[config.mk]
export PLATFORM = ihp-sg13g2
export DESIGN_NAME = mlp_layer_seq
export DESIGN_NICKNAME = d
export VERILOG_FILES = /design/src/rtl/mlp_layer_seq.sv
export SDC_FILE = /design/constraint.sdc
export NUM_CORES = 1
export LEC_CHECK = 0
export ABC_AREA = 1
export BUFFER_PORTS_ARGS = -buffer_cell sg13g2_buf_2
export CORE_AREA = 20 20 328 331
export CTS_CLUSTER_SIZE = 8
export DETAILED_ROUTE_END_ITERATION = 16
export DIE_AREA = 0 0 348 351
export PLACE_DENSITY = 0.75
export SLEW_MARGIN = 0
export SYNTH_ARGS = -nofsm -noshare
export SYNTH_HDL_FRONTEND = slang
export SYNTH_SLANG_ARGS = --single-unit
[constraint.sdc]
create_clock -name clk -period 5.2 [get_ports clk]
set_input_delay 0.26 -clock clk [delete_from_list [all_inputs] [get_ports clk]]
set_output_delay 0.26 -clock clk [all_outputs]
set_load 0.005 [all_outputs]
[src/rtl/mlp_layer_seq.sv]
// Sequential fully-connected layer: one MAC per cycle over N_OUT neurons x N_IN features, optional ReLU, argmax.
// Latency: out_valid rises N_IN*N_OUT+1 cycles after the accept cycle; one vector in flight at a time.
// Backpressure: in_ready only in IDLE; the result is held in DONE until out_ready, then IDLE the next cycle.
//
// Ports:
//   clk, rst             - rising-edge clock, synchronous active-high reset
//   in_valid/in_ready    - feature-vector handshake; inp is captured on accept
//   inp                  - N_IN unsigned features, feature k at [k*IN_W +: IN_W]
//   weights, bias        - static signed parameters, held stable by the user for the whole transaction
//   out_valid/out_ready  - result handshake
//   out_act, out_class   - per-neuron activations and argmax index (last completed transaction)
module mlp_layer_seq #(
    parameter int N_IN  = 21,
    parameter int N_OUT = 3,
    parameter int IN_W  = 4,
    parameter int W_W   = 8,
    parameter int B_W   = 16,
    parameter int ACC_W = 32,
    parameter int RELU  = 1
) (
    input  logic                                         clk,
    input  logic                                         rst,
    input  logic                                         in_valid,
    output logic                                         in_ready,
    input  logic [N_IN*IN_W-1:0]                         inp,
    input  logic [N_OUT*N_IN*W_W-1:0]                    weights,
    input  logic [N_OUT*B_W-1:0]                         bias,
    output logic                                         out_valid,
    input  logic                                         out_ready,
    output logic [N_OUT*ACC_W-1:0]                       out_act,
    output logic [((N_OUT > 2) ? $clog2(N_OUT) : 1)-1:0] out_class
);

    localparam int CLS_W = (N_OUT > 2) ? $clog2(N_OUT) : 1;
    localparam int KW    = (N_IN > 1) ? $clog2(N_IN) : 1;
    localparam int P_W   = IN_W + 1 + W_W;

    localparam logic [KW-1:0]    K_LAST = KW'(N_IN - 1);
    localparam logic [CLS_W-1:0] N_LAST = CLS_W'(N_OUT - 1);

    typedef enum logic [1:0] {IDLE, MAC, DONE} state_t;

    state_t                   state;
    logic [N_IN*IN_W-1:0]     inp_r;
    logic [CLS_W-1:0]         n;
    logic [KW-1:0]            k;
    logic signed [ACC_W-1:0]  acc;
    logic signed [ACC_W-1:0]  best;
    logic [CLS_W-1:0]         best_idx;
    // Working activations; out_act is only updated when the whole layer is finished
    // so the previous result stays visible during MAC.
    logic [N_OUT*ACC_W-1:0]   act_w;

    logic [IN_W-1:0]          feat;
    logic signed [W_W-1:0]    wgt;
    logic signed [P_W-1:0]    prod;
    logic signed [ACC_W-1:0]  s;
    logic signed [ACC_W-1:0]  act_new;
    logic                     better;
    logic [CLS_W-1:0]         n_next;
    logic signed [ACC_W-1:0]  bias_first;
    logic signed [ACC_W-1:0]  bias_next;
    logic [N_OUT*ACC_W-1:0]   act_fin;

    always_comb begin
        feat       = inp_r[int'(k)*IN_W +: IN_W];
        wgt        = weights[(int'(n)*N_IN + int'(k))*W_W +: W_W];
        // Feature is unsigned: prepend a zero so the signed multiply treats it as non-negative.
        prod       = P_W'($signed({1'b0, feat})) * P_W'(wgt);
        s          = acc + ACC_W'(prod);
        act_new    = ((RELU != 0) && (s < 0)) ? '0 : s;
        // Neuron 0 always seeds the running best; later neurons win only when strictly greater,
        // so ties stay with the lowest index.
        better     = (n == '0) || (act_new > best);
        n_next     = (n == N_LAST) ? '0 : n + CLS_W'(1);
        bias_first = ACC_W'($signed(bias[B_W-1:0]));
        bias_next  = ACC_W'($signed(bias[int'(n_next)*B_W +: B_W]));
        act_fin    = act_w;
        act_fin[int'(n)*ACC_W +: ACC_W] = act_new;
    end

    always_ff @(posedge clk) begin
        if (rst) begin
            state     <= IDLE;
            in_ready  <= 1'b1;
            out_valid <= 1'b0;
            inp_r     <= '0;
            n         <= '0;
            k         <= '0;
            acc       <= '0;
            best      <= '0;
            best_idx  <= '0;
            act_w     <= '0;
            out_act   <= '0;
            out_class <= '0;
        end else begin
            case (state)
                IDLE: begin
                    if (in_valid) begin
                        inp_r    <= inp;
                        n        <= '0;
                        k        <= '0;
                        acc      <= bias_first;
                        in_ready <= 1'b0;
                        state    <= MAC;
                    end
                end
                MAC: begin
                    if (k == K_LAST) begin
                        act_w[int'(n)*ACC_W +: ACC_W] <= act_new;
                        if (better) begin
                            best     <= act_new;
                            best_idx <= n;
                        end
                        if (n == N_LAST) begin
                            out_act   <= act_fin;
                            out_class <= better ? n : best_idx;
                            out_valid <= 1'b1;
                            state     <= DONE;
                        end else begin
                            n   <= n_next;
                            k   <= '0;
                            acc <= bias_next;
                        end
                    end else begin
                        acc <= s;
                        k   <= k + KW'(1);
                    end
                end
                DONE: begin
                    if (out_ready) begin
                        out_valid <= 1'b0;
                        in_ready  <= 1'b1;
                        state     <= IDLE;
                    end
                end
                default: begin
                    state     <= IDLE;
                    in_ready  <= 1'b1;
                    out_valid <= 1'b0;
                end
            endcase
        end
    end

endmodule

==> metrics.md, run 1 <==
| Metric | Value |
|---|---|
| Layout cell share with drive strength beyond 1 | `between 20% and 30%` |
| Final core utilization | `70.0%` |
| Syn Std Cell Area | `~47000 um2` |
| Post-Route WL | `about 170000 um` |
| Worst stage delay on the critical path | `roughly 0.2 ns` |
| CTS Hold Buffers Added | `0` |
| Worst setup startpoint | `n[0]` |
| Yosys top cell by area | `dfrbpq_1` |
| Skew-Pair Late Insertion Delay | `about 0.29 ns` |
| Sw Pwr | `3.15 mW` |
| Worst R2R Setup Slack | `-0.89 ns` |
| Share of the synthesized area in the top cell type | `about 34%` |
| CTS Buf Count | `50` |
| Final Hold Fails | `0` |
| Worst path arrival time | `around 6.3 ns` |
| Well-Tap Cells | `0` |
| Initial core utilization | `between 40% and 50%` |
| Yosys reg bits | `roughly 320` |
| Reg-to-reg startpoint | `n[0]` |
| Synth-to-Final Area Change | `40.4%` |
| # setup viols final | `41` |
| Max-fanout violation count | `0` |
| Global placement routability congestion | `approximately 0.71` |
| Rows | `81` |
| Cell area power density | `about 150 nW/um2` |
| Slew Limit Fails | `0` |
| Worst-Margin Slew | `0.590 ns` |
| Most frequent cell after synthesis | `nand2_1` |
| Diode count | `0` |
| Vias per cell | `a little under 6` |
| Mean area per synthesized cell | `~12 um2` |
| Initial drt markers | `between 2000 and 2500` |
| Via count | `~33000` |
| Register area share after synthesis | `33.6%` |
| Ranking of synthesized cells by area | `dfrbpq_1 (34%), o21ai_1 (8.7%), nand2_1 (8.6%)` |
| Overall Power | `roughly 10 mW` |
| Clk network pwr share | `23.8%` |
| Root Driver | `buf_16` |
| CP Capture Type | `flip-flop` |
| Die X | `roughly 350 um` |
| P_leak | `2230 nW` |
| Worst setup path class | `reg2reg` |
| Combinational share of power | `a little over two fifths` |
| FF-to-FF End | `best[3]` |
| Top cells by count, synth | `nand2_1 (556), o21ai_1 (448), nand3_1 (398), a21oi_1 (396), inv_1 (374)` |
| Die height | `351 um` |
| TritonCTS clock tree | `done` |
| TritonRoute pass-1 iters | `5` |
| Multi-input gate area | `25800 um2` |
| Sw frac | `31.1%` |
| Slew HR | `76.5%` |
| Most frequent CP cell | `nand2_2` |
| Largest net degree at the start of global routing | `9` |
| First-pass GRT wire length | `about 230000 um` |
| Seq. cell area | `~16000 um2` |
| Status | `finished with violations` |
| Gr ovfl total | `0` |
| Final setup margin | `-0.893 ns` |
| Crit start category | `flip-flop` |
| Clock Sink Count | `322` |
| Setup TNS | `-28.91 ns` |
| Crit path to | `best[3]` |
| Fmax | `between 150 and 200 MHz` |
| Core area | `between 90000 and 100000 um2` |
| Clock H-tree levels | `3` |
| Fillers | `around 4700` |
| Wire length per cell | `between 20 and 30 um` |
| Main synth FF type | `dfrbpq_1` |
| CTS clock-pin slew for the worst setup and hold paths | `approximately 0.030 ns` |
| Register share of total power | `34.5%` |
| Overall global routing resource usage | `16.6%` |
| Worst Skew | `approximately 0.026 ns` |
| Die ar. | `~120000 um2` |
| Final ANT Viol Nets | `0` |
| I/O Buffers | `739` |
| Vias in the first global route | `just over 30000` |
| Final net count | `6305` |
| Failing checks | `setup timing` |
| Distinct cells, synth | `38` |
| Unrepaired setup endpoints after global routing | `true` |
| Initial antenna violation count | `1` |
| Mapped Cells | `approximately 3800` |
| Crit path max fanout | `8` |
| Period utilisation layout | `117%` |
| Maxcap violations | `0` |
| Worst vdd ir | `about 10000 uV` |
| Final HPWL DP | `around 140000 um` |
| I/O pin count | `740` |
| WP data required | `about 5.4 ns` |
| Deepest clock path buffer count | `3` |
| Worst Setup Slack post-DPL | `-0.674 ns` |
| Yosys warning total | `1` |
| Worst path slowest cell | `dfrbpq_2` |
| Hold Crit Class | `in2reg` |
| Post-route minimum period | `approximately 6.1 ns` |
| R2R depth | `75` |
| DRC | `0` |
| Cell-internal power | `around 7 mW` |
==> layout by cell type, fill, tap and decap left out, types with 14 or more instances in the layout <==
master and n:
buf_2 831, buf_1 820, nand2_1 482, o21ai_1 448
nand3_1 398, a21oi_1 381, inv_1 359, tiehi 322
dfrbpq_1 317, nand2b_1 232, nor2_1 196, nand2_2 175
buf_8 120, xnor2_1 84, buf_16 66, a22oi_1 54
xor2_1 49, nor2_2 45, nor2b_1 44, a221oi_1 39
buf_4 31, nor2b_2 26, a21oi_2 22, inv_2 21
nor3_1 20, nand3b_1 16, nor3_2 14, a21o_1 14
==> registers in the layout (all words and copies together), names as in the netlist <==
register / flops
out_act: 96
inp_r: 84
act_w: 64
acc: 32
best: 31
k: 5
best_idx: 2
n: 2
out_class: 2
state: 2
in_ready: 1
out_valid: 1
==> kinds of logic (layout without fill, tap and decap cells) <==
kind of cell,count (synthesis),after routing,synth area share [%]
simple gates,1677,1677,30.3
other cells,1,322,0.0155
compound gates,958,958,19.4
mux,2,2,0.0773
flops,322,322,33.6
xor+xnor,133,133,4.11
buf+inv,676,2257,12.5
==> power by group through the flow <==
stage	sequential, mW	combinational [mW]	clock (mW)
floorplan	3.50	1.95	0
global placement	3.51	3.29	0
detailed placement	3.52	3.34	0
CTS	3.49	3.50	2.40
global route	3.50	4.50	2.49
finish	3.49	4.22	2.40
==> metal layers <==
layer	routed length, um	vias up	global-route usage (%)
Metal5	1320	-	0.389
Metal4	15200	56	1.16
Metal3	73800	1791	26.8
Metal2	76200	15200	39.6
Metal1	-	16100	-
==> area by class of cell <==
class,count,share of cell area [%]
timing repair buffer,1810,26.0
multi-input combinational,2770,39.2
tie,322,3.54
inverter,389,3.37
clock buffer,58,3.99
sequential,322,23.9
==> how the worst min path moves through the flow <==
stage                      from          end  cells past startpoint  slack, ns
floorplan             act_w[31]    act_w[31]                      2       0.26
global placement    out_act[94]  out_act[94]                      2       0.28
detailed placement    act_w[19]  out_act[19]                      2       0.28
CTS                     inp[41]    inp_r[41]                      3       0.14
global route            inp[50]    inp_r[50]                      3       0.14
finish                  inp[50]    inp_r[50]                      3       0.19
==> worst max-delay path: cells and delay by family (launching register included) <==
family                 cells  cell delay (ns)
buffers and inverters     11             1.11
AO/OA/AOI/OAI              6             0.57
flip-flops                 1             0.20
XOR/XNOR                   2             0.24
AND/OR/NAND/NOR           56             3.88
==> metrics by stage <==
stage	std cells	instance area [um2]	hold WS, ns
CTS	5613	64300	0.139
global route	5671	65900	0.144
global placement	5421	60200	0.275
floorplan	4090	49300	0.259
detailed placement	5424	60200	0.276
finish	5671	65900	0.192
==> repair_timing <==
| action | in CTS | in global routing |
|---|---|---|
| gates resized for setup | 105 | 225 |
| pin swaps | 66 | 123 |
| hold endpoints to repair | 0 | 0 |
| endpoints found under the setup margin | 51 | 153 |
| setup buffers | 138 | 95 |
(Power assumes the default switching activity.)
==> run 2, diff against run 1 <==
--- a/config.mk
+++ b/config.mk
@@ -11,6 +11,7 @@
 export CTS_CLUSTER_SIZE = 8
 export DETAILED_ROUTE_END_ITERATION = 16
 export DIE_AREA = 0 0 348 351
+export MAX_ROUTING_LAYER = Metal4
 export PLACE_DENSITY = 0.75
 export SLEW_MARGIN = 0
 export SYNTH_ARGS = -nofsm -noshare
==> constraint.sdc (replaced) <==
create_clock -name clk -period 5.03 [get_ports clk]
set_input_delay 0.2515 -clock clk [delete_from_list [all_inputs] [get_ports clk]]
set_output_delay 0.2515 -clock clk [all_outputs]
set_load 0.005 [all_outputs]
==> run 2 against run 1 <==
Effect of this change:
- the flow still finishes with violations (setup timing)
- first-iteration DRC count is 32% higher
- sequential share of layout area is 0.56 points lower
- combinational power is 14% higher
- clock power is 4% higher
- count of clock-buffer cells in the layout stayed put
- cell area is 2.4% higher
- critical path depth is 6 lower
- sequential power is 3% higher
- flip-flop and latch count stayed put
- setup slack worse by 0.56 ns
- via count is 3.6% higher
- critical endpoint is now best[27]
==> metrics.md, run 2 (synthesis results as in run 1) <==
| Metric | Value |
|---|---|
| Status | `finished with violations` |
| Failing checks | `setup timing` |
| Clock H-tree levels | `3 (unchanged)` |
| Worst setup path class | `reg2reg` |
| Global placement routability congestion | `0.898 (+26%)` |
| WP data required | `5.20 ns (-0.17 ns)` |
| Overall Power | `10.9 mW (+7.8%)` |
| Final setup margin | `-1.45 ns (-0.557 ns)` |
| Max-fanout violation count | `0 (unchanged)` |
| Setup TNS | `-82.40 ns (-53.49 ns)` |
| Die ar. | `122000 um2 (unchanged)` |
| I/O Buffers | `739 (unchanged)` |
| Well-Tap Cells | `0 (unchanged)` |
| Hold Crit Start | `inp[58]` |
| Deepest clock path buffer count | `3 (unchanged)` |
| Final ANT Viol Nets | `0 (unchanged)` |
| Root Driver | `buf_16` |
| Largest Register | `out_act` |
| Die height | `351 um (unchanged)` |
| TritonCTS clock tree | `done` |
| Initial drt markers | `3280 (+32%)` |
| Vias in the first global route | `31700 (+2.4%)` |
| TritonRoute pass-1 iters | `5 (unchanged)` |
| Most frequent CP cell | `buf_1` |
| Most frequent cells in the layout | `buf_1 (865), buf_2 (844), nand2_1 (486), o21ai_1 (448), nand3_1 (398)` |
| Max reg flops | `96 (unchanged)` |
| Largest net degree at the start of global routing | `9 (unchanged)` |
| CP Capture Type | `flip-flop` |
| Final HPWL DP | `135000 um (-0.95%)` |
| Initial core utilization | `49.8% (unchanged)` |
| Placed cell area | `60500 um2 (+0.47%)` |
| CTS Hold Buffers Added | `0 (unchanged)` |
| Wire length on Metal4 | `20000 um (+31%)` |
| CTS Buf Count | `50 (unchanged)` |
| Worst-Margin Slew | `0.477 ns (-0.112 ns)` |
| Die X | `348 um (unchanged)` |
| Crit path max fanout | `8 (unchanged)` |
| Worst path arrival time | `6.65 ns (+0.39 ns)` |
| Worst stage delay on the critical path | `0.23 ns (+0.03 ns)` |
| Cell area power density | `162 nW/um2 (+5.3%)` |
| Gr ovfl total | `0 (unchanged)` |
| Synth-to-Final Area Change | `43.8%` |
| Final net count | `6393 (+1.4%)` |
| Initial antenna violation count | `2 (+1)` |
| Fmax | `154 MHz (-6.0%)` |
| Fillers | `4520 (-4.2%)` |
| Worst vdd ir | `9680 uV (-4.9%)` |
| Worst path slowest cell | `dfrbpq_2` |
| Clock Sink Count | `322 (unchanged)` |
| Core area | `94200 um2 (unchanged)` |
| DRC | `0 (unchanged)` |
| Commonest non-fill, non-tap cell in the layout | `buf_1` |
| Rows | `81 (unchanged)` |
| Period utilisation layout | `129% (+12 points)` |
| Post-route minimum period | `6.48 ns (+0.387 ns)` |
| Top flop regs | `out_act (96), inp_r (84), act_w (64)` |
| Slew HR | `81.0% (+4.5 points)` |
| Overall global routing resource usage | `23.2% (+6.6 points)` |
| # setup viols final | `172 (+320%)` |
| Worst Skew | `0.0245 ns (-0.00194 ns)` |
| Skew-Pair Late Insertion Delay | `0.29 ns (about the same)` |
| Maxcap violations | `0 (unchanged)` |
| Wire length per cell | `29.9 um (+1.8%)` |
| Via count | `34300 (+3.6%)` |
| Final Hold Fails | `0 (unchanged)` |
| First-pass GRT wire length | `237000 um (+1.8%)` |
| Vias per cell | `5.96 (+2.0%)` |
| Wl on Metal2 | `77100 um (+1.2%)` |
| CTS clock-pin slew for the worst setup and hold paths | `0.03 ns (about the same)` |
| Layout cell share with drive strength beyond 1 | `24.8% (+0.66 points)` |
| I/O pin count | `740 (unchanged)` |
| Unrepaired setup endpoints after global routing | `true` |
| Post-route design area | `67500 um2 (+2.4%)` |
| Slew Limit Fails | `0 (unchanged)` |
| DR WL Metal3 | `75000 um (+1.6%)` |
| P_leak | `2190 nW (-2.0%)` |
| Crit start category | `flip-flop` |
| Hold Crit Class | `in2reg` |
| Worst setup startpoint | `n[1]` |
| Reg-to-reg startpoint | `n[1]` |
| Post-Route WL | `172000 um (+3.4%)` |
[run 2: cell count changes in the layout (fill, tap and decap cells not counted), sizes merged]
cell | before | now
buf | 1868 | 1956
antennanp | 0 | 1
[run 2: final timing paths]
kind                            slack (ns)  cells past startpoint        end
worst max-delay path                 -1.45                     69   best[27]
worst min-delay path                  0.19                      3  inp_r[58]
worst max register to register       -1.45                     69   best[27]
worst min register to register        0.29                      2  inp_r[78]
[run 2: layout make-up]
type	count	area, um2	share of cell area [%]
tie cells	322	2340	3.46
clock buffers	58	2630	3.90
repair buffers	1898	18600	27.5
inverters	389	2270	3.37
flip-flops and latches	322	15800	23.4
multi-input cells	2770	25900	38.3
diodes	1	5.44	0.00806
[run 2: stage by stage]
step                      util [%]  worst slack (ns)  std cells  hold slack, ns
after floorplan                  -            -0.187       4090           0.259
after global placement        64.2            -0.580       5435           0.276
after detailed placement      64.3            -0.850       5437           0.278
after CTS                     69.4            -0.491       5691           0.120
after global routing          71.6             -1.72       5760           0.149
final                         71.6             -1.45       5760           0.186
[run 2: timing repair]
action	4_1_cts	5_1_grt
setup buffers	199	125
pin swaps	87	116
resized for setup	144	283
setup endpoints to repair	82	181
[run 2: metal layers]
| metal | vias to the layer above | GRT usage (%) | share of wire [%] |
|---|---|---|---|
| Metal4 | 0 | 1.69 | 12 |
| Metal3 | 2339 | 26.7 | 44 |
| Metal1 | 16300 | - | - |
| Metal5 | - | - | 0 |
| Metal2 | 15700 | 40.3 | 45 |
[run 2: critical path: cells and delay by family (launching register included)]
| kind | cells | cell delay (ns) |
|---|---|---|
| xor+xnor | 4 | 0.59 |
| simple gates | 26 | 2.31 |
| compound gates | 6 | 0.58 |
| flops | 1 | 0.23 |
| buf+inv | 33 | 2.63 |
[run 2: report_power, final]
part | internal (mW) | total (mW) | switching, mW
Combinational | 2.25 | 4.80 | 2.56
Sequential | 3.58 | 3.61 | 0.0345
Clock | 1.67 | 2.49 | 0.817
Total | 7.50 | 10.9 | 3.41
==> run 3, diff against run 2 <==
--- a/config.mk
+++ b/config.mk
@@ -6,11 +6,11 @@
 export NUM_CORES = 1
 export LEC_CHECK = 0
 export ABC_AREA = 1
-export BUFFER_PORTS_ARGS = -buffer_cell sg13g2_buf_2
-export CORE_AREA = 20 20 328 331
+export CORE_AREA = 20 20 306 309
 export CTS_CLUSTER_SIZE = 8
 export DETAILED_ROUTE_END_ITERATION = 16
-export DIE_AREA = 0 0 348 351
+export DIE_AREA = 0 0 326 329
+export DONT_BUFFER_PORTS = 1
 export MAX_ROUTING_LAYER = Metal4
 export PLACE_DENSITY = 0.75
 export SLEW_MARGIN = 0
==> run 3 against run 2 <==
Effect of this change:
- the run still ends with setup timing unresolved
- sequential share of layout area increased by 2.8 points
- die area decreased by 12%
- setup slack improved by 0.15 ns
- largest power group unchanged
- critical endpoint is now best[20]
- utilization increased by 2.9 points
==> metrics.md, run 3 (synthesis results as in run 1) <==
| Metric | Value |
|---|---|
| Core area | `81000 um2 (-14%)` |
| Final net count | `5565 (-13%)` |
| Via count | `31300 (-8.8%)` |
| Clock H-tree levels | `3 (unchanged)` |
| Placed cell area | `53700 um2 (-11%)` |
| Overall global routing resource usage | `24.5% (+1.3 points)` |
| Hold WS | `0.0558 ns (-0.130 ns)` |
| Final ANT Viol Nets | `0 (unchanged)` |
| Layout cell share with drive strength beyond 1 | `14.9% (-9.9 points)` |
| Most frequent cells in the layout | `buf_1 (745), nand2_1 (476), o21ai_1 (448), nand3_1 (398), a21oi_1 (357)` |
| Final setup margin | `-1.30 ns (+0.145 ns)` |
| Worst Skew | `0.0183 ns (-0.00623 ns)` |
| TritonRoute pass-1 iters | `5 (unchanged)` |
| Initial antenna violation count | `0 (-2)` |
| Slew Limit Fails | `0 (unchanged)` |
| Initial core utilization | `58.0% (+8.1 points)` |
| Vias per cell | `6.35 (+6.6%)` |
| Skew-Pair Late Insertion Delay | `0.28 ns (about the same)` |
| Crit start category | `flip-flop` |
| I/O Buffers | `0 (-100%)` |
| Final Hold Fails | `0 (unchanged)` |
| Largest Register | `out_act` |
| Reg-to-reg startpoint | `n[0]` |
| Combinational share of power | `44.1% (about the same)` |
| Vias in the first global route | `28900 (-8.9%)` |
| # setup viols final | `156 (-9.3%)` |
| Hold Crit Start | `rst` |
| Failing checks | `setup timing` |
| Worst-Margin Slew | `0.613 ns (+0.136 ns)` |
| DRC | `0 (unchanged)` |
| Worst stage delay on the critical path | `0.20 ns (-0.03 ns)` |
| Synth-to-Final Area Change | `28.6%` |
| CTS Buf Count | `50 (unchanged)` |
| CP Capture Type | `flip-flop` |
| Die ar. | `107000 um2 (-12%)` |
| Top flop regs | `out_act (96), inp_r (84), act_w (64)` |
| Cell area power density | `181 nW/um2 (+12%)` |
| Sw frac | `31.1% (-0.10 points)` |
| Wire length per cell | `32.6 um (+8.9%)` |
| Status | `finished with violations` |
| Seq. cell area | `15800 um2 (about the same)` |
| Sw Pwr | `3.40 mW (-0.28%)` |
| Deepest clock path buffer count | `3 (unchanged)` |
| Commonest non-fill, non-tap cell in the layout | `buf_1` |
| Fillers | `3624 (-20%)` |
| DR WL Metal3 | `70600 um (-5.9%)` |
| TritonCTS clock tree | `done` |
| Post-route minimum period | `6.33 ns (-0.145 ns)` |
| Die height | `329 um (-6.3%)` |
| Slew HR | `75.6% (-5.4 points)` |
| Max-fanout violation count | `0 (unchanged)` |
| Unrepaired setup endpoints after global routing | `true` |
| Worst vdd ir | `8210 uV (-15%)` |
| Global placement routability congestion | `0.908 (+1.2%)` |
| Gr ovfl total | `0 (unchanged)` |
| Wire length on Metal4 | `18400 um (-8.0%)` |
| Hold Crit Class | `in2reg` |
| Maxcap violations | `0 (unchanged)` |
| Fmax | `158 MHz (+2.3%)` |
| Final HPWL DP | `124000 um (-8.3%)` |
| Post-Route WL | `161000 um (-6.7%)` |
| Overall Power | `10.9 mW (about the same)` |
| Multi-input gate area | `26000 um2 (+0.28%)` |
| Largest net degree at the start of global routing | `42 (+33)` |
| Rows | `75 (-7.4%)` |
| Die X | `326 um (-6.3%)` |
| CTS clock-pin slew for the worst setup and hold paths | `0.03 ns (about the same)` |
| Clock Sink Count | `322 (unchanged)` |
| Period utilisation layout | `126% (-2.9 points)` |
| CTS Hold Buffers Added | `0 (unchanged)` |
| Root Driver | `buf_16` |
| Worst setup startpoint | `n[0]` |
| First-pass GRT wire length | `219000 um (-7.6%)` |
| Register share of total power | `33.1% (about the same)` |
| Post-route design area | `60400 um2 (-11%)` |
| Cell-internal power | `7.51 mW (+0.20%)` |
| Well-Tap Cells | `0 (unchanged)` |
| Max reg flops | `96 (unchanged)` |
| Wl on Metal2 | `71500 um (-7.2%)` |
| Final core utilization | `74.5% (+2.9 points)` |
| Worst setup path class | `reg2reg` |
| Worst path slowest cell | `dfrbpq_2` |
| CP bufs+invs | `13 (-61%)` |
| P_leak | `1740 nW (-20%)` |
| Diode count | `0 (-1)` |
| Worst Setup Slack post-DPL | `-0.782 ns (+0.0677 ns)` |
| Clk network pwr share | `22.8% (about the same)` |
| WP data required | `5.20 ns (about the same)` |
| Most frequent CP cell | `nand2_2` |
| Worst path arrival time | `6.50 ns (-0.15 ns)` |
| Largest delay share family, worst path | `simple AND/OR/NAND/NOR gates` |
| Crit path max fanout | `7 (-1)` |
| I/O pin count | `740 (unchanged)` |
| Initial drt markers | `2930 (-11%)` |
-- run 3: layer usage --
layer,vias up,GRT usage [%],share of wire (%)
Metal1,14600,-,-
Metal2,14500,42.0,45
Metal3,2184,28.8,44
Metal4,0,1.64,11
Metal5,-,-,0
-- run 3: metrics by stage --
step                TNS, ns  std cells
finish               -65.27       4931
global route        -130.22       4931
CTS                  -16.80       4887
detailed placement   -26.96       4677
global placement     -19.03       4677
floorplan             -3.93       4090
-- run 3: repair_timing --
| item | CTS | global route |
|---|---|---|
| gates resized for setup | 94 | 369 |
| setup endpoints to repair | 60 | 175 |
| setup buffers | 153 | 126 |
| endpoints found under the hold margin | 0 | 0 |
| pin swaps | 70 | 159 |
-- run 3: worst paths after layout --
check        slack [ns]  cells after the start   endpoint
min                0.06                      1  act_w[31]
min reg2reg        0.29                      2  inp_r[22]
max               -1.30                     70   best[20]
max reg2reg       -1.30                     70   best[20]
-- run 3: area by class of cell --
cell class                 count  share of cell area, %
multi-input combinational   2770                   43.0
sequential                   322                   26.1
timing repair buffer        1070                   18.9
clock buffer                  58                   4.36
tie                          322                   3.87
inverter                     389                   3.71
-- run 3: worst reg2reg max path, delay by kind of cell, from the launching register on --
| family | cells | stage delay (ns) |
|---|---|---|
| flip-flops | 1 | 0.20 |
| buffers and inverters | 13 | 1.31 |
| AO/OA/AOI/OAI | 5 | 0.57 |
| AND/OR/NAND/NOR | 50 | 3.86 |
| XOR/XNOR | 2 | 0.28 |
-- run 3: power by group through the flow --
stage / clock network (mW) / registers [mW] / logic (mW)
after detailed placement: 0 / 3.64 / 3.31
after global routing: 2.57 / 3.62 / 5.09
after CTS: 2.47 / 3.61 / 3.56
after floorplan: 0 / 3.62 / 2.02
after global placement: 0 / 3.63 / 3.26
final: 2.48 / 3.61 / 4.82
